File: src/rtl/io_uart_bridge.sv
// Memory-mapped UART on the stack machine I/O bus: TXDATA/STATUS/RXDATA registers,
// TX FIFO feeding an 8N1 serializer, and a synchronized 8N1 deserializer with a one-byte holding register.
module io_uart_bridge #(
    parameter int                    DATA_WIDTH   = 16,
    parameter logic [DATA_WIDTH-1:0] BASE_ADDR    = 16'h4000,
    parameter int                    CLKS_PER_BIT = 217,
    parameter int                    FIFO_DEPTH   = 8
) (
    input  logic                  clock,
    input  logic                  reset,
    input  logic [DATA_WIDTH-1:0] io_addr,
    input  logic                  io_write,
    input  logic [DATA_WIDTH-1:0] io_wr_data,
    output logic [DATA_WIDTH-1:0] io_rd_data,
    output logic                  uart_tx,
    input  logic                  uart_rx,
    output logic [1:0]            tx_state_dbg,
    output logic [1:0]            rx_state_dbg
);

    localparam int AW = (FIFO_DEPTH > 1) ? $clog2(FIFO_DEPTH) : 1;
    localparam int CW = $clog2(CLKS_PER_BIT + 1);
    localparam logic [CW-1:0] BIT_LAST = CW'(CLKS_PER_BIT - 1);
    localparam logic [CW-1:0] BIT_HALF = CW'(CLKS_PER_BIT / 2);
    localparam logic [CW-1:0] CNT_ONE  = CW'(1);
    localparam logic [AW-1:0] PTR_ONE  = AW'(1);
    localparam logic [AW:0]   FILL_ONE = (AW + 1)'(1);
    localparam logic [AW:0]   FILL_MAX = (AW + 1)'(FIFO_DEPTH);

    typedef enum logic [1:0] {S_IDLE, S_START, S_DATA, S_STOP} uart_state_e;

    logic       sel;
    logic [1:0] off;
    logic       wr_txdata, wr_status, wr_rxdata;
    logic       unused_wr_bits;

    assign sel            = (io_addr[DATA_WIDTH-1:2] == BASE_ADDR[DATA_WIDTH-1:2]);
    assign off            = io_addr[1:0];
    assign wr_txdata      = io_write && sel && (off == 2'd0);
    assign wr_status      = io_write && sel && (off == 2'd1);
    assign wr_rxdata      = io_write && sel && (off == 2'd2);
    assign unused_wr_bits = ^io_wr_data[DATA_WIDTH-1:8];

    // TX FIFO: a push while full is dropped; push and pop together leave the fill unchanged.
    logic [7:0]    fifo_mem_q [FIFO_DEPTH];
    logic [AW-1:0] wr_ptr_q, rd_ptr_q;
    logic [AW:0]   count_q;
    logic          fifo_full, fifo_empty, push, pop;

    assign fifo_full  = (count_q == FILL_MAX);
    assign fifo_empty = (count_q == '0);
    assign push       = wr_txdata && !fifo_full;

    always_ff @(posedge clock) begin
        if (reset) begin
            wr_ptr_q <= '0;
            rd_ptr_q <= '0;
            count_q  <= '0;
        end else begin
            if (push) begin
                fifo_mem_q[wr_ptr_q] <= io_wr_data[7:0];
                wr_ptr_q             <= wr_ptr_q + PTR_ONE;
            end
            if (pop) begin
                rd_ptr_q <= rd_ptr_q + PTR_ONE;
            end
            case ({push, pop})
                2'b10:   count_q <= count_q + FILL_ONE;
                2'b01:   count_q <= count_q - FILL_ONE;
                default: count_q <= count_q;
            endcase
        end
    end

    uart_state_e   tx_state_q, tx_state_d;
    logic [CW-1:0] tx_cnt_q, tx_cnt_d;
    logic [2:0]    tx_bit_q, tx_bit_d;
    logic [7:0]    tx_shift_q, tx_shift_d;
    logic          tx_q, tx_d;
    logic          tx_busy;

    // tx_d is the line level for the next cycle, so every bit spans exactly CLKS_PER_BIT cycles.
    always_comb begin
        tx_state_d = tx_state_q;
        tx_cnt_d   = tx_cnt_q;
        tx_bit_d   = tx_bit_q;
        tx_shift_d = tx_shift_q;
        tx_d       = tx_q;
        pop        = 1'b0;
        case (tx_state_q)
            S_IDLE: begin
                if (!fifo_empty) begin
                    pop        = 1'b1;
                    tx_shift_d = fifo_mem_q[rd_ptr_q];
                    tx_cnt_d   = '0;
                    tx_bit_d   = '0;
                    tx_d       = 1'b0;
                    tx_state_d = S_START;
                end
            end
            S_START: begin
                if (tx_cnt_q == BIT_LAST) begin
                    tx_cnt_d   = '0;
                    tx_d       = tx_shift_q[0];
                    tx_state_d = S_DATA;
                end else begin
                    tx_cnt_d = tx_cnt_q + CNT_ONE;
                end
            end
            S_DATA: begin
                if (tx_cnt_q == BIT_LAST) begin
                    tx_cnt_d = '0;
                    if (tx_bit_q == 3'd7) begin
                        tx_d       = 1'b1;
                        tx_state_d = S_STOP;
                    end else begin
                        tx_shift_d = {1'b0, tx_shift_q[7:1]};
                        tx_d       = tx_shift_q[1];
                        tx_bit_d   = tx_bit_q + 3'd1;
                    end
                end else begin
                    tx_cnt_d = tx_cnt_q + CNT_ONE;
                end
            end
            S_STOP: begin
                if (tx_cnt_q == BIT_LAST) begin
                    tx_cnt_d   = '0;
                    tx_state_d = S_IDLE;
                end else begin
                    tx_cnt_d = tx_cnt_q + CNT_ONE;
                end
            end
            default: tx_state_d = S_IDLE;
        endcase
    end

    assign tx_busy = (tx_state_q != S_IDLE) || !fifo_empty;

    logic          sync1_q, sync2_q;
    uart_state_e   rx_state_q, rx_state_d;
    logic [CW-1:0] rx_cnt_q, rx_cnt_d;
    logic [2:0]    rx_bit_q, rx_bit_d;
    logic [7:0]    rx_shift_q, rx_shift_d;
    logic          rx_valid_q, rx_valid_d;
    logic          rx_overrun_q, rx_overrun_d;
    logic [7:0]    rx_byte_q, rx_byte_d;
    logic          frame_ok, rx_load, rx_ovr;

    // The falling edge is seen in IDLE, so START counts from 1 and samples CLKS_PER_BIT/2 into the bit.
    always_comb begin
        rx_state_d = rx_state_q;
        rx_cnt_d   = rx_cnt_q;
        rx_bit_d   = rx_bit_q;
        rx_shift_d = rx_shift_q;
        frame_ok   = 1'b0;
        case (rx_state_q)
            S_IDLE: begin
                if (!sync2_q) begin
                    rx_cnt_d   = CNT_ONE;
                    rx_state_d = S_START;
                end
            end
            S_START: begin
                if (rx_cnt_q == BIT_HALF) begin
                    rx_cnt_d   = '0;
                    rx_bit_d   = '0;
                    rx_state_d = sync2_q ? S_IDLE : S_DATA;
                end else begin
                    rx_cnt_d = rx_cnt_q + CNT_ONE;
                end
            end
            S_DATA: begin
                if (rx_cnt_q == BIT_LAST) begin
                    rx_cnt_d   = '0;
                    rx_shift_d = {sync2_q, rx_shift_q[7:1]};
                    if (rx_bit_q == 3'd7) begin
                        rx_state_d = S_STOP;
                    end else begin
                        rx_bit_d = rx_bit_q + 3'd1;
                    end
                end else begin
                    rx_cnt_d = rx_cnt_q + CNT_ONE;
                end
            end
            S_STOP: begin
                if (rx_cnt_q == BIT_LAST) begin
                    rx_cnt_d   = '0;
                    frame_ok   = sync2_q;
                    rx_state_d = S_IDLE;
                end else begin
                    rx_cnt_d = rx_cnt_q + CNT_ONE;
                end
            end
            default: rx_state_d = S_IDLE;
        endcase
    end

    // rx_valid is the holding register's valid; an RXDATA write is the consumer's ack,
    // and an ack in the completion cycle frees the slot for the arriving byte.
    always_comb begin
        rx_load      = frame_ok && (!rx_valid_q || wr_rxdata);
        rx_ovr       = frame_ok && rx_valid_q && !wr_rxdata;
        rx_byte_d    = rx_load ? rx_shift_q : rx_byte_q;
        rx_valid_d   = rx_load ? 1'b1 : (wr_rxdata ? 1'b0 : rx_valid_q);
        rx_overrun_d = rx_ovr ? 1'b1 : (wr_status ? 1'b0 : rx_overrun_q);
    end

    always_ff @(posedge clock) begin
        if (reset) begin
            tx_state_q   <= S_IDLE;
            tx_cnt_q     <= '0;
            tx_bit_q     <= '0;
            tx_shift_q   <= '0;
            tx_q         <= 1'b1;
            sync1_q      <= 1'b1;
            sync2_q      <= 1'b1;
            rx_state_q   <= S_IDLE;
            rx_cnt_q     <= '0;
            rx_bit_q     <= '0;
            rx_shift_q   <= '0;
            rx_valid_q   <= 1'b0;
            rx_overrun_q <= 1'b0;
            rx_byte_q    <= '0;
        end else begin
            tx_state_q   <= tx_state_d;
            tx_cnt_q     <= tx_cnt_d;
            tx_bit_q     <= tx_bit_d;
            tx_shift_q   <= tx_shift_d;
            tx_q         <= tx_d;
            sync1_q      <= uart_rx;
            sync2_q      <= sync1_q;
            rx_state_q   <= rx_state_d;
            rx_cnt_q     <= rx_cnt_d;
            rx_bit_q     <= rx_bit_d;
            rx_shift_q   <= rx_shift_d;
            rx_valid_q   <= rx_valid_d;
            rx_overrun_q <= rx_overrun_d;
            rx_byte_q    <= rx_byte_d;
        end
    end

    always_comb begin
        io_rd_data = '0;
        if (sel) begin
            case (off)
                2'd0:    io_rd_data = DATA_WIDTH'(count_q);
                2'd1:    io_rd_data[4:0] = {rx_overrun_q, rx_valid_q, tx_busy, fifo_empty, fifo_full};
                2'd2:    io_rd_data[7:0] = rx_byte_q;
                default: io_rd_data = '0;
            endcase
        end
    end

    assign uart_tx      = tx_q;
    assign tx_state_dbg = tx_state_q;
    assign rx_state_dbg = rx_state_q;

endmodule

File: config.mk
export PLATFORM = ihp-sg13g2
export DESIGN_NAME = io_uart_bridge
export DESIGN_NICKNAME = d
export VERILOG_FILES = /design/src/rtl/io_uart_bridge.sv
export SDC_FILE = /design/constraint.sdc
export NUM_CORES = 1
export LEC_CHECK = 0
export BUFFER_PORTS_ARGS = -buffer_cell sg13g2_buf_2
export CAP_MARGIN = 20
export CORE_ASPECT_RATIO = 1.5
export CORE_UTILIZATION = 42
export DETAILED_ROUTE_END_ITERATION = 6
export PLACE_DENSITY = 0.59
export SLEW_MARGIN = 30
export SYNTH_ARGS = -nofsm -noshare
export SYNTH_HDL_FRONTEND = slang
export SYNTH_SLANG_ARGS = --single-unit
export TNS_END_PERCENT = 20
File: constraint.sdc
create_clock -name clock -period 1.95 [get_ports clock]
set_clock_uncertainty 0.2 [all_clocks]
set_input_delay 0.2925 -clock clock [delete_from_list [all_inputs] [get_ports clock]]
set_output_delay 0.2925 -clock clock [all_outputs]
set_load 0.02 [all_outputs]
File: ihp-sg13g2_excerpts/config.mk
# From ihp-sg13g2/config.mk (excerpt)
# A value set with ?= is a default, which the design's own settings replace.
export DONT_USE_CELLS += \
sg13g2_lgcp_1 \
sg13g2_sighold \
sg13g2_slgcp_1 \
sg13g2_dfrbp_2
export IO_PLACER_V ?= Metal2
export IO_PLACER_H ?= Metal3
export CORE_MARGIN ?= 17.5
export PLACE_DENSITY ?= 0.65
export MIN_ROUTING_LAYER    ?= Metal2
export MAX_ROUTING_LAYER    ?= Metal5
File: ihp-sg13g2_excerpts/tech.lef
# From ihp-sg13g2/lef/sg13g2_tech.lef (excerpt)
LAYER Metal1
  TYPE ROUTING ;
  DIRECTION HORIZONTAL ;
  PITCH 0.42 ;
  WIDTH 0.16 ;
END Metal1
LAYER Metal2
  TYPE ROUTING ;
  DIRECTION VERTICAL ;
  PITCH 0.48 ;
  WIDTH 0.20 ;
END Metal2
LAYER Metal3
  TYPE ROUTING ;
  DIRECTION HORIZONTAL ;
  PITCH 0.42 ;
  WIDTH 0.20 ;
END Metal3
LAYER Metal4
  TYPE ROUTING ;
  DIRECTION VERTICAL ;
  PITCH 0.48 ;
  WIDTH 0.20 ;
END Metal4
LAYER Metal5
  TYPE ROUTING ;
  DIRECTION HORIZONTAL ;
  PITCH 0.42 ;
  WIDTH 0.20 ;
END Metal5
# From ihp-sg13g2/lef/sg13g2_stdcell.lef (excerpt)
SITE CoreSite
  CLASS CORE ;
  SIZE 0.48 BY 3.78 ;
END CoreSite
File: ihp-sg13g2_excerpts/setRC.tcl
# From ihp-sg13g2/setRC.tcl (excerpt)
# kohm/um and pF/um, for estimates until the routed wires are extracted.
set_layer_rc -layer Metal2 -resistance 2.53519E-03 -capacitance 1.69121E-04
set_layer_rc -layer Metal3 -resistance 1.54329E-03 -capacitance 1.82832E-04
set_layer_rc -layer Metal4 -resistance 6.31424E-04 -capacitance 1.66454E-04
set_layer_rc -layer Metal5 -resistance 6.84051E-04 -capacitance 8.57431E-05
set_wire_rc -signal -resistance 2.07259E-03 -capacitance 1.73072E-04
set_wire_rc -clock -resistance 2.48603E-03 -capacitance 1.44812E-04
File: ihp-sg13g2_excerpts/cells.lib
/* An excerpt, not the whole library; the values are those that the flow read. It holds, for a
   selection of cell families, the type with the most total area after synthesis of the first run.
   It also covers part of the worst setup path after layout of the first run. Some of that path's
   arcs have their delay table, with only the index points near the path's slews and loads.
   Everything else is left out. */
/* ihp-sg13g2/lib/sg13g2_stdcell_typ_1p20V_25C.lib */
library (sg13g2_stdcell_typ_1p20V_25C) {
  delay_model : table_lookup;
  capacitive_load_unit (1,pf);
  leakage_power_unit : "1pW";
  time_unit : "1ns";
  voltage_unit : "1V";
  nom_temperature : 25;
  nom_voltage : 1.2;
  operating_conditions (sg13g2_stdcell_typ_1p20V_25C) {
    process : 1;
    temperature : 25;
    voltage : 1.2;
  }
  lu_table_template (TIMING_DELAY_7x7ds1) {
    variable_1 : input_net_transition;
    variable_2 : total_output_net_capacitance;
  }
  cell (sg13g2_a21oi_1) {
    area : 9.072;
    cell_leakage_power : 114.477;
    pin (Y) {
      direction : "output";
      function : "!((A1*A2)+B1)";
      max_capacitance : 0.3;
      timing () {
        related_pin : "A2";
        timing_sense : negative_unate;
        timing_type : combinational;
        cell_fall (TIMING_DELAY_7x7ds1) {
          index_1 ("0.0186, 0.0966");
          index_2 ("0.001, 0.0234, 0.039");
          values ( \
            "0.0437264, 0.138243, 0.202253", \
            "0.0725252, 0.175583, 0.240124" \
          );
        }
      }
    }
    pin (A1) {
      direction : "input";
      capacitance : 0.00301392;
    }
    pin (A2) {
      direction : "input";
      capacitance : 0.00304949;
    }
    pin (B1) {
      direction : "input";
      capacitance : 0.00287829;
    }
  }
  cell (sg13g2_buf_1) {
    area : 7.2576;
    cell_leakage_power : 110.317;
    pin (X) {
      direction : "output";
      function : "A";
      max_capacitance : 0.3;
    }
    pin (A) {
      direction : "input";
      capacitance : 0.00226339;
    }
  }
  cell (sg13g2_buf_2) {
    area : 9.072;
    pin (X) {
      direction : "output";
      function : "A";
      max_capacitance : 0.6;
      timing () {
        related_pin : "A";
        timing_sense : positive_unate;
        timing_type : combinational;
        cell_fall (TIMING_DELAY_7x7ds1) {
          index_1 ("0.0186, 0.0966");
          index_2 ("0.001, 0.0468");
          values ( \
            "0.0610477, 0.122568", \
            "0.0973287, 0.160149" \
          );
        }
      }
    }
    pin (A) {
      direction : "input";
      capacitance : 0.00261926;
    }
  }
  cell (sg13g2_dfrbpq_1) {
    area : 48.9888;
    cell_leakage_power : 510.516;
    pin (Q) {
      direction : "output";
      function : "IQ";
      max_capacitance : 0.3;
      timing () {
        related_pin : "CLK";
        timing_sense : non_unate;
        timing_type : rising_edge;
        cell_fall (TIMING_DELAY_7x7ds1) {
          index_1 ("0.0186, 0.0966, 0.174");
          index_2 ("0.039, 0.0648");
          values ( \
            "0.243731, 0.300859", \
            "0.281603, 0.338701", \
            "0.306819, 0.363899" \
          );
        }
      }
    }
    pin (CLK) {
      direction : "input";
      capacitance : 0.00276968;
    }
    pin (D) {
      direction : "input";
      capacitance : 0.00141962;
    }
    pin (RESET_B) {
      direction : "input";
      capacitance : 0.00508666;
    }
    ff (IQ,IQN) {
      clear : "RESET_B'";
      clocked_on : "CLK";
      next_state : "D";
    }
  }
  cell (sg13g2_mux2_1) {
    area : 18.144;
    cell_leakage_power : 246.339;
    pin (X) {
      direction : "output";
      function : "(!S*A0)+(S*A1)";
      max_capacitance : 0.3;
    }
    pin (A0) {
      direction : "input";
      capacitance : 0.00278055;
    }
    pin (A1) {
      direction : "input";
      capacitance : 0.00288461;
    }
    pin (S) {
      direction : "input";
      capacitance : 0.00505031;
    }
  }
  cell (sg13g2_nor2_1) {
    area : 7.2576;
    cell_leakage_power : 82.9235;
    pin (Y) {
      direction : "output";
      function : "!(A+B)";
      max_capacitance : 0.3;
      timing () {
        related_pin : "B";
        timing_sense : negative_unate;
        timing_type : combinational;
        cell_fall (TIMING_DELAY_7x7ds1) {
          index_1 ("0.0186, 0.0966, 0.174");
          index_2 ("0.001, 0.0234");
          values ( \
            "0.0219387, 0.0737406", \
            "0.0431965, 0.119781", \
            "0.0545436, 0.154157" \
          );
        }
      }
    }
    pin (A) {
      direction : "input";
      capacitance : 0.00304068;
    }
    pin (B) {
      direction : "input";
      capacitance : 0.00291906;
    }
  }
}
# Word level (Yosys, flattened, before mapping)
# Memory sizes are Yosys's and may differ from the RTL's. A register that Yosys moved wholly into a read port is not among the register bits.
# Cells that the tools add are included.
[classes]
n_mux = 54
mul = 0
add_sub_neg = 8
reduce_logical = 33
bitwise_logic = 0
n_shift = 0
n_div = 0
n_eq_ne = 29
magnitude_cmp = 0
[ops]
columns = ["cell", "count"]
rows = [
  ["$mux 8", 9],
  ["$pmux 8 s2", 2],
  ["$mux 3", 9],
  ["$ne 2x2->1 const B", 12],
  ["$pmux 8 s3", 1],
  ["$mux 2", 11],
  ["$add 8x1->8 const B", 2],
  ["$eq 8x8->1 const B", 2],
  ["$pmux 2 s4", 2],
  ["$mux 1", 15],
  ["$pmux 5 s3", 1],
  ["$eq 14x13->1 const B", 1],
  ["$add 3x1->3 const B", 4],
  ["$eq 2x2->1 const B", 6],
  ["$pmux 3 s2", 2],
  ["$reduce_and 4->1", 3],
  ["$reduce_bool 2->1", 6],
  ["$reduce_and 5->1", 2],
  ["$eq 2x1->1 const B", 4],
  ["$eq 8x7->1 const B", 1],
  ["$logic_and 1x1->1", 8],
  ["$pmux 4 s2", 1],
  ["$eq 3x3->1 const B", 2],
  ["$logic_not 2->1", 3],
  ["11 further kinds", 15],
]
[totals]
romBits = 0
latch_bits = 0
wordCells = 142
ram_bits = 64
out_inout_bits = 21
in_bits = 36
n_memories = 1
reg_bits = 65
[mem_list]
columns = ["name", "depth", "width", "rd", "rd_clocked_by_memory_dff", "wr", "line_no", "text"]
rows = [
  ["fifo_mem_q", 8, 8, 1, 1, 1, "45", "logic [7:0] fifo_mem_q [FIFO_DEPTH];"],
]

# Depth between registers and ports, before layout
# Gate-level depths: netlist of the first run.
[logic_depth]
depth_word = 7
ltp_mapped = 8
mapped_depth_nobuf = 5

# Worst setup path before layout of the first run
# Ideal clock, no wire load.
[synth_timing]
path_kind = "input to register"
startpoint = "in io_addr[9]"
endpoint = "mem fifo_mem_q[7][0]"
arrival_time_ps = 1325
required_time_ps = 1628
n_path_buf = 1
setup_slack_ps = 303
cell_stages = 6
setup_time_ps = 122
cell_sequence = "nor4_2 > nand4_1 > nor3_2 > and4_1 > buf_4 > mux2_1"
[synth_via]
elab_chain_len = 7
[synth_lines]
columns = ["element", "line_no", "text"]
rows = [
  ["start: declaration", "11", "input logic [DATA_WIDTH-1:0] io_addr,"],
  ["$eq 14x13->1", "37", "assign sel = (io_addr[DATA_WIDTH-1:2] == BASE_ADDR[DATA_WIDTH-1:2]);"],
  ["$logic_and 1x1->1 (2 in a row)", "39", "assign wr_txdata = io_write && sel && (off == 2'd0);"],
  ["$logic_and 1x1->1", "52", "assign push = wr_txdata && !fifo_full;"],
  ["$mux 1", "60", "if (push) begin"],
  ["$mux 1", "55", "if (reset) begin"],
  ["$mux 1 (not written as such)", "61", "fifo_mem_q[wr_ptr_q] <= io_wr_data[7:0];"],
  ["end: declaration", "45", ""],
]
# No other way between the ends.

# Worst setup path after layout of the first run
[layout_timing]
startpoint = "reg count_q[0]"
endpoint = "out io_rd_data[2]"
[layout_via]
elab_chain_len = 5
[layout_lines]
columns = ["element", "line_no", "text"]
rows = [
  ["start: declaration", "47", "logic [AW:0] count_q;"],
  ["start signal: assignment", "68", "2'b10: count_q <= count_q + FILL_ONE;"],
  ["start signal: assignment", "69", "2'b01: count_q <= count_q - FILL_ONE;"],
  ["start signal: assignment", "70", "default: count_q <= count_q;"],
  ["$logic_not 4->1", "51", "assign fifo_empty = (count_q == '0);"],
  ["$logic_not 1->1", "137", "assign tx_busy = (tx_state_q != S_IDLE) || !fifo_empty;"],
  ["$logic_or 1x1->1", "137", ""],
  ["$pmux 5 s3", "245", "case (off)"],
  ["$mux 8", "244", "if (sel) begin"],
  ["end: declaration", "14", "output logic [DATA_WIDTH-1:0] io_rd_data,"],
]
# No other way between the ends.

# Use of the excerpt's cells after synthesis of the first run
[synth_cell_usage]
columns = ["lib_cell", "count", "area_um2"]
rows = [
  ["dfrbpq_1", 132, 6466.5],
  ["mux2_1", 89, 1614.8],
  ["a21oi_1", 46, 417.3],
  ["buf_1", 52, 377.4],
  ["nor2_1", 48, 348.4],
  ["buf_2", 4, 36.3],
  ["other types (29)", 254, 2989.8],
  ["all cells", 625, 12250.5],
]

# Cell delays on the worst setup path of the routed design of the first run
# Extracted parasitics: loads include the wires, and delays are computed at the effective capacitance, not at the whole load.
[layout_path_start]
path_kind = "register to output"
launch_clock_arrival_ns = 0.3629
[layout_arcs]
columns = ["lib_cell", "pins", "edges", "wire_delay_in_ns", "input_transition_ns", "fanout", "load_cap_pF", "cell_delay_ns", "t_out_ns"]
rows = [
  ["dfrbpq_1", "CLK -> Q", "rise -> fall", 0.0000, 0.0237, 8, 0.0395, 0.2468, 0.6097],
  ["nor4_2", "C -> Y", "fall -> rise", 0.0007, 0.1259, 4, 0.0162, 0.2145, 0.8250],
  ["and2_2", "B -> X", "rise -> rise", 0.0002, 0.1955, 4, 0.0195, 0.1823, 1.0075],
  ["a21oi_1", "A2 -> Y", "rise -> fall", 0.0002, 0.0589, 1, 0.0060, 0.0805, 1.0882],
  ["a22oi_1", "B1 -> Y", "fall -> rise", 0.0001, 0.0624, 1, 0.0056, 0.1018, 1.1901],
  ["nor2_1", "B -> Y", "rise -> fall", 0.0001, 0.0897, 1, 0.0038, 0.0504, 1.2406],
  ["buf_2", "A -> X", "fall -> fall", 0.0000, 0.0355, 1, 0.0234, 0.0988, 1.3395],
]
[layout_path_end]
arrival_time_ns = 1.3398
required_time_ns = 1.4575
setup_slack_ns = 0.1177

==> metrics, run 1 <==
status=finished with violations; violated checks=max-fanout violations; clock-pin slew on the worst setup and hold paths=0.02 ns; number of buffers created by CTS=49; slew of the pin with the lowest slew margin=0.372 ns; antenna diode count=0; Remaining Overflow, GRT=0; H-tree depth reported by CTS=5; sink of the worst hold path=rx_overrun_q$_SDFFE_PP0P_; n_taps=0; # Max-Cap Violations=0; Site Rows=54; worst hold-check path type=input pin to register; post-layout minimum cycle time=1.83 ns; Top-Level Pins=57; Metal3 layer wire length in the routed design=8420 microns; Worst EP required=1.46 ns; Top FF cell, synth=dfrbpq_1; total number of yosys warnings=1; worst slew margin relative to its limit=85.2%; Final period util=94.0%; routability congestion estimate from global placement=0.546; net count of the finished layout=884; via count of the first global-routing pass=5245; type of origin of the critical path=register; r2r worst-path depth=7; cell at the slowest stage of the critical path=dfrbpq_1; fill cell total of the finished layout=1523; power density over the cells=532 mW/mm^2; number of buffers on the longest clock path=3; share of the core filled with cells=53.7%; die outline height=244 microns; die area=0.0426 sq mm; via count=4897; Worst-Skew Late Latency=0.37 ns; first-pass GRT wire length=33600 microns; max-fanout violation count=1; unique cell type count in the Yosys netlist=35; Detail Placement HPWL=14800 microns; CP max stage delay=0.25 ns; path type of the worst setup path=register to output pin; maximum ir drop on the vdd rail=0.0196 V; number of antenna violations at the first check in global routing=0; pins over their slew limit=0; Pleak=915 nW; synth-to-layout area growth=24.1%; setup repair after global routing missed its margin=false; share of post-route cells with drive strength above 1=12.2%; cells along the critical path=nor4_2 -> and2_2 -> a21oi_1 -> a22oi_1 -> nor2_1 -> buf_2; Via-to-Cell Ratio=5.76; endpoint type of the worst setup path=output pin; share of the yosys chip area belonging to registers=52.8%; # DRC=0; flip-flop and latch count after synthesis=132; number of iterations in the first detailed-routing pass=4; Setup TNS=0 ns; largest fanout on the critical path=8; top library cells by usage in the layout, fill and taps aside=dfrbpq_1, tiehi, mux2_1; number of sinks driven by the clock tree=132; wl on Metal2=11300 microns; Syn Area/Cell=19.6 sq um; number of instances in the synthesized netlist=625; worst reg2reg endpoint=fifo_mem_q[5][6]$_DFFE_PP_; Detailed Route WL=20100 microns; clock tree from TritonCTS=built; Data arrival, critical path=1.34 ns; average wire per cell in the routed design=23.7 microns; Detail Route Antenna Nets=0; core area=0.0283 sq mm; number of buffers added on ports=40; startpoint of the lowest-slack register-to-register path=count_q[0]$_SDFFE_PP0P_; min-delay src=io_addr[5]; total Metal4 wirelength after detailed routing=356 microns; Fin. Hold Viols=0; Iter 0 DRT Violations=249; worst setup slack for register-to-register paths=0.29 ns; pin count of the biggest net entering global routing=17; area of the mapped netlist=0.0123 sq mm; x dimension of the die=174 microns; number of stages on the worst hold path=5; combined global-route utilization of all metal layers=6.76%; Clock Tree Root=buf_8; Initial Utilization=43.3%; f_max=546 MHz; final number of setup-violating endpoints=0
==> synthesized netlist by cell type (2+ instances only) <==
library cell | number | area, sq um
dfrbpq_1 | 132 | 6470
mux2_1 | 89 | 1610
buf_1 | 52 | 377
nor2_1 | 48 | 348
a21oi_1 | 46 | 417
nand2_1 | 45 | 327
nand3_1 | 27 | 245
o21ai_1 | 22 | 200
mux4_1 | 16 | 610
nor2b_1 | 15 | 136
inv_1 | 11 | 59.9
and2_1 | 10 | 90.7
nand4_1 | 10 | 109
xor2_1 | 10 | 145
a22oi_1 | 9 | 97.6
nand2b_1 | 9 | 81.6
or2_1 | 9 | 81.6
nor3_1 | 8 | 72.6
and4_1 | 7 | 102
a21o_1 | 6 | 76.2
buf_4 | 6 | 87.1
nand3b_1 | 6 | 76.2
and3_1 | 5 | 63.5
xnor2_1 | 5 | 72.6
a221oi_1 | 4 | 58.1
buf_2 | 4 | 36.3
nor4_1 | 3 | 32.7
nor4_2 | 2 | 43.5
or3_1 | 2 | 25.4
or4_1 | 2 | 29.0
==> report_power, final <==
part	switching [mW]	internal, mW	total, mW
Combinational	0.413	0.372	0.786
Sequential	0.0927	3.79	3.89
Clock	0.982	2.43	3.42
==> how the worst max path moves through the flow <==
stage | startpoint | slack [ns] | cells past startpoint | to
2_1_floorplan | io_addr[9] | 0.30 | 6 | fifo_mem_q[7][0]$_DFFE_PP_
3_3_place_gp | io_addr[9] | 0.09 | 8 | fifo_mem_q[5][6]$_DFFE_PP_
3_5_place_dp | io_addr[9] | 0.03 | 8 | fifo_mem_q[5][6]$_DFFE_PP_
4_1_cts | count_q[1]$_SDFFE_PP0P_ | 0.01 | 6 | io_rd_data[2]
5_1_grt | count_q[0]$_SDFFE_PP0P_ | 0.005 | 6 | io_rd_data[2]
6_report | count_q[0]$_SDFFE_PP0P_ | 0.12 | 6 | io_rd_data[2]
==> sequential cells by signal (all words and copies together), names as in the netlist, 4 cells and up, named ones only <==
name	count
count_q	4
rx_byte_q	8
fifo_mem_q	64
tx_shift_q	8
rx_cnt_q	8
tx_cnt_q	8
rx_shift_q	8
==> through the flow <==
step                instances  area, sq um  power [mW]  hold slack (ns)  setup WS, ns
global route              850        15200        8.37           0.0820       0.00521
global placement          784        13500        4.65           0.0714        0.0919
floorplan                 763        13300        4.49           0.0663         0.303
detailed placement        784        13500        4.67           0.0782        0.0323
finish                    850        15200        8.09           0.0818         0.118
CTS                       847        15200        8.11           0.0588        0.0101
==> worst max-delay path: cells and delay by family, from the launching register on <==
family | cells | cell delay (ns)
and+or+nand+nor | 3 | 0.44
DFF | 1 | 0.25
AOI/OAI and AO/OA | 2 | 0.18
buffers and inverters | 1 | 0.10
==> kinds of logic after synthesis <==
logic type	Yosys count	synth area share, %
other cells	2	0.118
simple gates	209	15.3
xor+xnor	15	1.78
flops	132	52.8
mux	105	18.2
buf+inv	74	4.77
compound gates	88	7.05
==> metal layers <==
layer / up-vias / GRT usage [%] / part of all wire (%)
Metal1: 2626 / - / -
Metal2: 2217 / 18.1 / 56
Metal3: 54 / 9.83 / 42
Metal4: 0 / 0.184 / 1.8
Metal5: - / 0 / 0
==> area by class of cell <==
class | count | area, sq um | area share [%]
clock buffers | 49 | 1500 | 9.89
clock inverters | 4 | 21.8 | 0.143
inverters | 11 | 59.9 | 0.394
multi-input cells | 417 | 5190 | 34.1
flip-flops and latches | 132 | 6470 | 42.5
tie cells | 140 | 1020 | 6.68
repair buffers | 97 | 949 | 6.24
==> repair_timing <==
item / CTS / global route
cloned: 0 / 0
pin swaps: 1 / 1
endpoints found under the setup margin: 1 / 1
hold endpoints to repair: 66 / 0
hold buffers: 10 / 0
setup buffers: 0 / 3
gates resized for setup: 0 / 1
Power figures use the tool's default switching activity.
==> inputs of run 2 (changes only) <==
==> constraint.sdc (replaced) <==
create_clock -name clock -period 1.95 [get_ports clock]
set_clock_uncertainty 0.2 [all_clocks]
set_input_delay 0.195 -clock clock [delete_from_list [all_inputs] [get_ports clock]]
set_output_delay 0.195 -clock clock [all_outputs]
set_load 0.02 [all_outputs]
==> run 2 against run 1 <==
Net effect: the run still ends with max-fanout violations unresolved; register-to-register slack lost 0.03 ns; critical path depth up 2; fmax is 0.44% lower; hold slack worse by 0.057 ns; global-route usage shrank 0.18 points; critical path type is now input pin to output pin.
==> metrics, run 2 (synthesis gave the netlist of run 1 again) <==
top library cells by usage in the layout, fill and taps aside=dfrbpq_1, tiehi, mux2_1; largest fanout on the critical path=6; Setup crit start=io_addr[10]; share of post-route cells with drive strength above 1=12.6%; power density over the cells=531 mW/mm^2; Pleak=915 nW; endpoint type of the worst setup path=output pin; Final period util=94.4%; die area=0.0426 sq mm; flip-flop count of the largest register after layout=64; # DRC=0; pin count of the biggest net entering global routing=17; slew of the pin with the lowest slew margin=0.405 ns; final number of setup-violating endpoints=0; Data arrival, critical path=1.45 ns; # Max-Cap Violations=0; Remaining Overflow, GRT=0; number of instances in the placed design=783; number of buffers created by CTS=49; Initial Utilization=43.3%; H-tree depth reported by CTS=5; fill cell total of the finished layout=1535; worst hold-check path type=input pin to register; Final Non-Filler Cells=850; core area=0.0283 sq mm; net count of the finished layout=884; post-layout minimum cycle time=1.84 ns; Worst EP required=1.55 ns; status=finished with violations; f_max=543 MHz; Detail Route Antenna Nets=0; type of origin of the critical path=input pin; worst slew margin relative to its limit=83.9%; number of sinks driven by the clock tree=132; average wire per cell in the routed design=23.5 microns; number of buffers added on ports=40; routability congestion estimate from global placement=0.524; Worst-Skew Late Latency=0.37 ns; setup repair after global routing missed its margin=false; synth-to-layout area growth=24.1%; Fin. Hold Viols=0; worst setup slack for register-to-register paths=0.26 ns; pins over their slew limit=0; Iter 0 DRT Violations=244; antenna diode count=0; path type of the worst setup path=input pin to output pin; first-pass GRT wire length=32700 microns; Top-Level Pins=57; via count=4837; Site Rows=54; Detail Placement HPWL=14800 microns; Final Power=8.07 mW; via count of the first global-routing pass=5191; x dimension of the die=174 microns; most flop-heavy register=fifo_mem_q; combined global-route utilization of all metal layers=6.59%; number of iterations in the first detailed-routing pass=4; maximum ir drop on the vdd rail=0.00895 V; Setup TNS=0 ns; Detailed Route WL=20000 microns; die outline height=244 microns; clock tree from TritonCTS=built; clock-pin slew on the worst setup and hold paths=0.02 ns; max-fanout violation count=1; Clock Tree Root=buf_8; min-delay src=io_addr[13]; Via-to-Cell Ratio=5.69; number of buffers on the longest clock path=3; startpoint of the lowest-slack register-to-register path=rx_state_dbg[1]$_SDFFE_PP0P_; number of antenna violations at the first check in global routing=0; n_taps=0; violated checks=max-fanout violations
[run 2: cell types whose count changed in the layout (fill, tap and decap cells not counted), moves of 2 or more]
cell           change
buf_4              +2
buf_2              +4
buf_8              -4
dlygate4sd3_1      +4
buf_1              -6
[run 2: repair_timing]
item	in CTS	in global routing
endpoints found under the setup margin	0	4
hold endpoints to repair	73	0
setup buffers	0	0
resized for setup	0	2
hold buffers	14	0
[run 2: area by class of cell]
cell class              instances  area, sq um  area share (%)
clock buffers                  49         1500            9.90
clock inverters                 4         21.8           0.143
inverters                      11         59.9           0.394
multi-input cells             417         5190            34.1
flip-flops and latches        132         6470            42.5
tie cells                     140         1020            6.68
repair buffers                 97          942            6.19
[run 2: report_power, final]
part	internal, mW	total, mW	switching [mW]
clock	2.43	3.42	0.982
combinational	0.360	0.780	0.420
sequential	3.79	3.87	0.0777
[run 2: routing by layer]
layer	up-vias	routed length [microns]	share of wire, %	track usage (%)
Metal2	2147	11400	57	17.7
Metal4	0	440	2.2	0.173
Metal3	65	8120	41	9.56
Metal1	2625	-	-	-
Metal5	-	0	0	0
[run 2: metrics by stage]
stage / instance area (sq um) / setup slack (ns) / utilization [%] / hold WS, ns
5_1_grt: 15200 / 0.0125 / 53.7 / 0.0495
4_1_cts: 15200 / 0.0363 / 53.7 / 0.00309
6_report: 15200 / 0.110 / 53.7 / 0.0245
3_3_place_gp: 13400 / 0.155 / 47.5 / 0.0709
2_1_floorplan: 13300 / 0.401 / - / 0.0663
3_5_place_dp: 13400 / 0.115 / 47.5 / 0.0746
[run 2: path summary, 6_finish.rpt]
kind | end | cells after the start
worst max register to register | rx_shift_q[2]$_SDFFE_PP0P_ | 6
worst max-delay path | io_rd_data[7] | 8
worst min register to register | sync2_q$_SDFF_PP1_ | 1
worst min-delay path | count_q[3]$_SDFFE_PP0P_ | 6
[run 2: critical path: stages]
cell           delay, ns
dlygate4sd3_1       0.36
buf_2               0.07
nor4_1              0.14
nand2_1             0.15
or2_1               0.21
nor2b_2             0.11
and2_1              0.12
buf_2               0.10
==> inputs of run 3 (changes only) <==
==> constraint.sdc (replaced) <==
create_clock -name clock -period 1.95 [get_ports clock]
set_clock_uncertainty 0.2 [all_clocks]
set_input_delay 0.195 -clock clock [delete_from_list [all_inputs] [get_ports clock]]
set_output_delay 0.195 -clock clock [all_outputs]
set_load 0.01 [all_outputs]
==> run 3 against run 2 <==
Net effect: the flow still finishes with violations (max-fanout violations); via count shrank 0.21%; core utilization hardly changed; sequential share of layout area about the same; first-iteration DRC count is 5.3% lower; sequential cell count stayed put; clock-buffer cell count unchanged; critical path type unchanged; critical endpoint unchanged.
==> metrics, run 3 (synthesis gave the netlist of run 1 again) <==
Iter 0 DRT Violations=231; worst hold-check path type=input pin to register; Post-CTS Repair Setup Buffers=0; Remaining Overflow, GRT=0; Final Power=8.05 mW; Detail Placement HPWL=14800 microns; slew of the pin with the lowest slew margin=0.403 ns; f_max=548 MHz; maximum ir drop on the vdd rail=0.00896 V; Setup TNS=0 ns; post-layout minimum cycle time=1.82 ns; pins over their slew limit=0; worst setup slack for register-to-register paths=0.27 ns; Initial Utilization=43.3%; number of buffers on the longest clock path=3; clock-pin slew on the worst setup and hold paths=0.02 ns; die outline height=244 microns; number of antenna violations at the first check in global routing=0; setup repair after global routing missed its margin=false; synth-to-layout area growth=24.1%; min-delay src=io_addr[13]; startpoint of the lowest-slack register-to-register path=rx_state_dbg[1]$_SDFFE_PP0P_; via count of the first global-routing pass=5191; Clock Tree Root=buf_8; first-pass GRT wire length=32700 microns; Data arrival, critical path=1.43 ns; type of origin of the critical path=input pin; Top-Level Pins=57; endpoint type of the worst setup path=output pin; Setup crit start=io_addr[10]; number of buffers added on ports=40; worst reg2reg endpoint=rx_shift_q[2]$_SDFFE_PP0P_; Worst-Skew Late Latency=0.37 ns; max-fanout violation count=1; flip-flop count of the largest register after layout=64; Pleak=914 nW; average wire per cell in the routed design=23.5 microns; combined global-route utilization of all metal layers=6.59%; # Max-Cap Violations=0; standard cell area after detailed placement=0.0134 sq mm; cell repeated most along the worst path=buf_2; clock tree from TritonCTS=built; net count of the finished layout=884; violated checks=max-fanout violations; Layout Cell Area excl Fill=0.0152 sq mm; Detail Route Antenna Nets=0; # DRC=0; number of logic stages on the critical path including buffering=8; status=finished with violations; share of post-route cells with drive strength above 1=12.5%; number of stages on the worst hold path=6; most flop-heavy register=fifo_mem_q; H-tree depth reported by CTS=5; r2r worst-path depth=6; n_taps=0; cell at the slowest stage of the critical path=dlygate4sd3_1; Site Rows=54; core area=0.0283 sq mm; Detailed Route WL=20000 microns; pin count of the biggest net entering global routing=17; Via-to-Cell Ratio=5.68; via count=4827; largest fanout on the critical path=6; total buffers and inverters traversed by the critical path=3; power density over the cells=530 mW/mm^2; routability congestion estimate from global placement=0.524; final number of setup-violating endpoints=0; path type of the worst setup path=input pin to output pin; Fin. Hold Viols=0; number of iterations in the first detailed-routing pass=4; x dimension of the die=174 microns; CP max stage delay=0.36 ns; Worst EP required=1.55 ns; number of sinks driven by the clock tree=132; top library cells by usage in the layout, fill and taps aside=dfrbpq_1, tiehi, mux2_1; Final period util=93.6%; number of buffers created by CTS=49; worst slew margin relative to its limit=83.9%; die area=0.0426 sq mm; sink of the worst hold path=count_q[3]$_SDFFE_PP0P_; antenna diode count=0; cells along the critical path=dlygate4sd3_1 -> buf_2 -> nor4_1 -> nand2_1 -> or2_1 -> nor2b_2 -> and2_1 -> buf_2; family of cells with the greatest summed delay on the critical path=simple AND/OR/NAND/NOR gates; post-route worst hold slack=0.0244 ns
==> run 3: timing repair <==
| action | 4_1_cts | 5_1_grt |
|---|---|---|
| hold buffers | 14 | 0 |
| endpoints found under the setup margin | 0 | 4 |
| resized for setup | 0 | 1 |
| endpoints found under the hold margin | 73 | 0 |
==> run 3: through the flow <==
step	utilization (%)	instances	setup slack (ns)
5_1_grt	53.7	850	0.00605
4_1_cts	53.7	850	0.0518
3_3_place_gp	47.5	783	0.155
3_5_place_dp	47.5	783	0.115
6_report	53.7	850	0.125
2_1_floorplan	-	763	0.401
==> run 3: power by group <==
part	internal (mW)	switching (mW)
Combinational	0.357	0.409
Clock	2.43	0.982
Sequential	3.79	0.0777
Total	6.58	1.47
==> run 3: layout make-up <==
class                   count  area (sq um)
clock buffers              49          1500
multi-input cells         417          5190
tie cells                 140          1020
inverters                  11          59.9
repair buffers             97           942
clock inverters             4          21.8
flip-flops and latches    132          6470
fillers                  1536         13100
==> run 3: per-layer routing <==
metal / vias up / track usage, % / wire length [microns]
Metal1: 2626 / - / -
Metal2: 2142 / 17.7 / 11500
Metal3: 59 / 9.56 / 8130
Metal4: 0 / 0.173 / 404
Metal5: - / 0 / 0
==> run 3: how the worst max path moves through the flow <==
stage                                            end  slack [ns]
final                                  io_rd_data[7]        0.13
after global routing                   io_rd_data[2]       0.006
after CTS                              io_rd_data[7]        0.05
after detailed placement  fifo_mem_q[2][5]$_DFFE_PP_        0.11
after global placement    fifo_mem_q[2][6]$_DFFE_PP_        0.16
after floorplan           fifo_mem_q[7][0]$_DFFE_PP_        0.40
==> run 3: worst reg2reg max path: cells and delay by family (launching register included) <==
kind            cells  stage delay, ns
compound gates      1            0.08
flops               1            0.23
buf+inv             1            0.18
simple gates        4            0.84
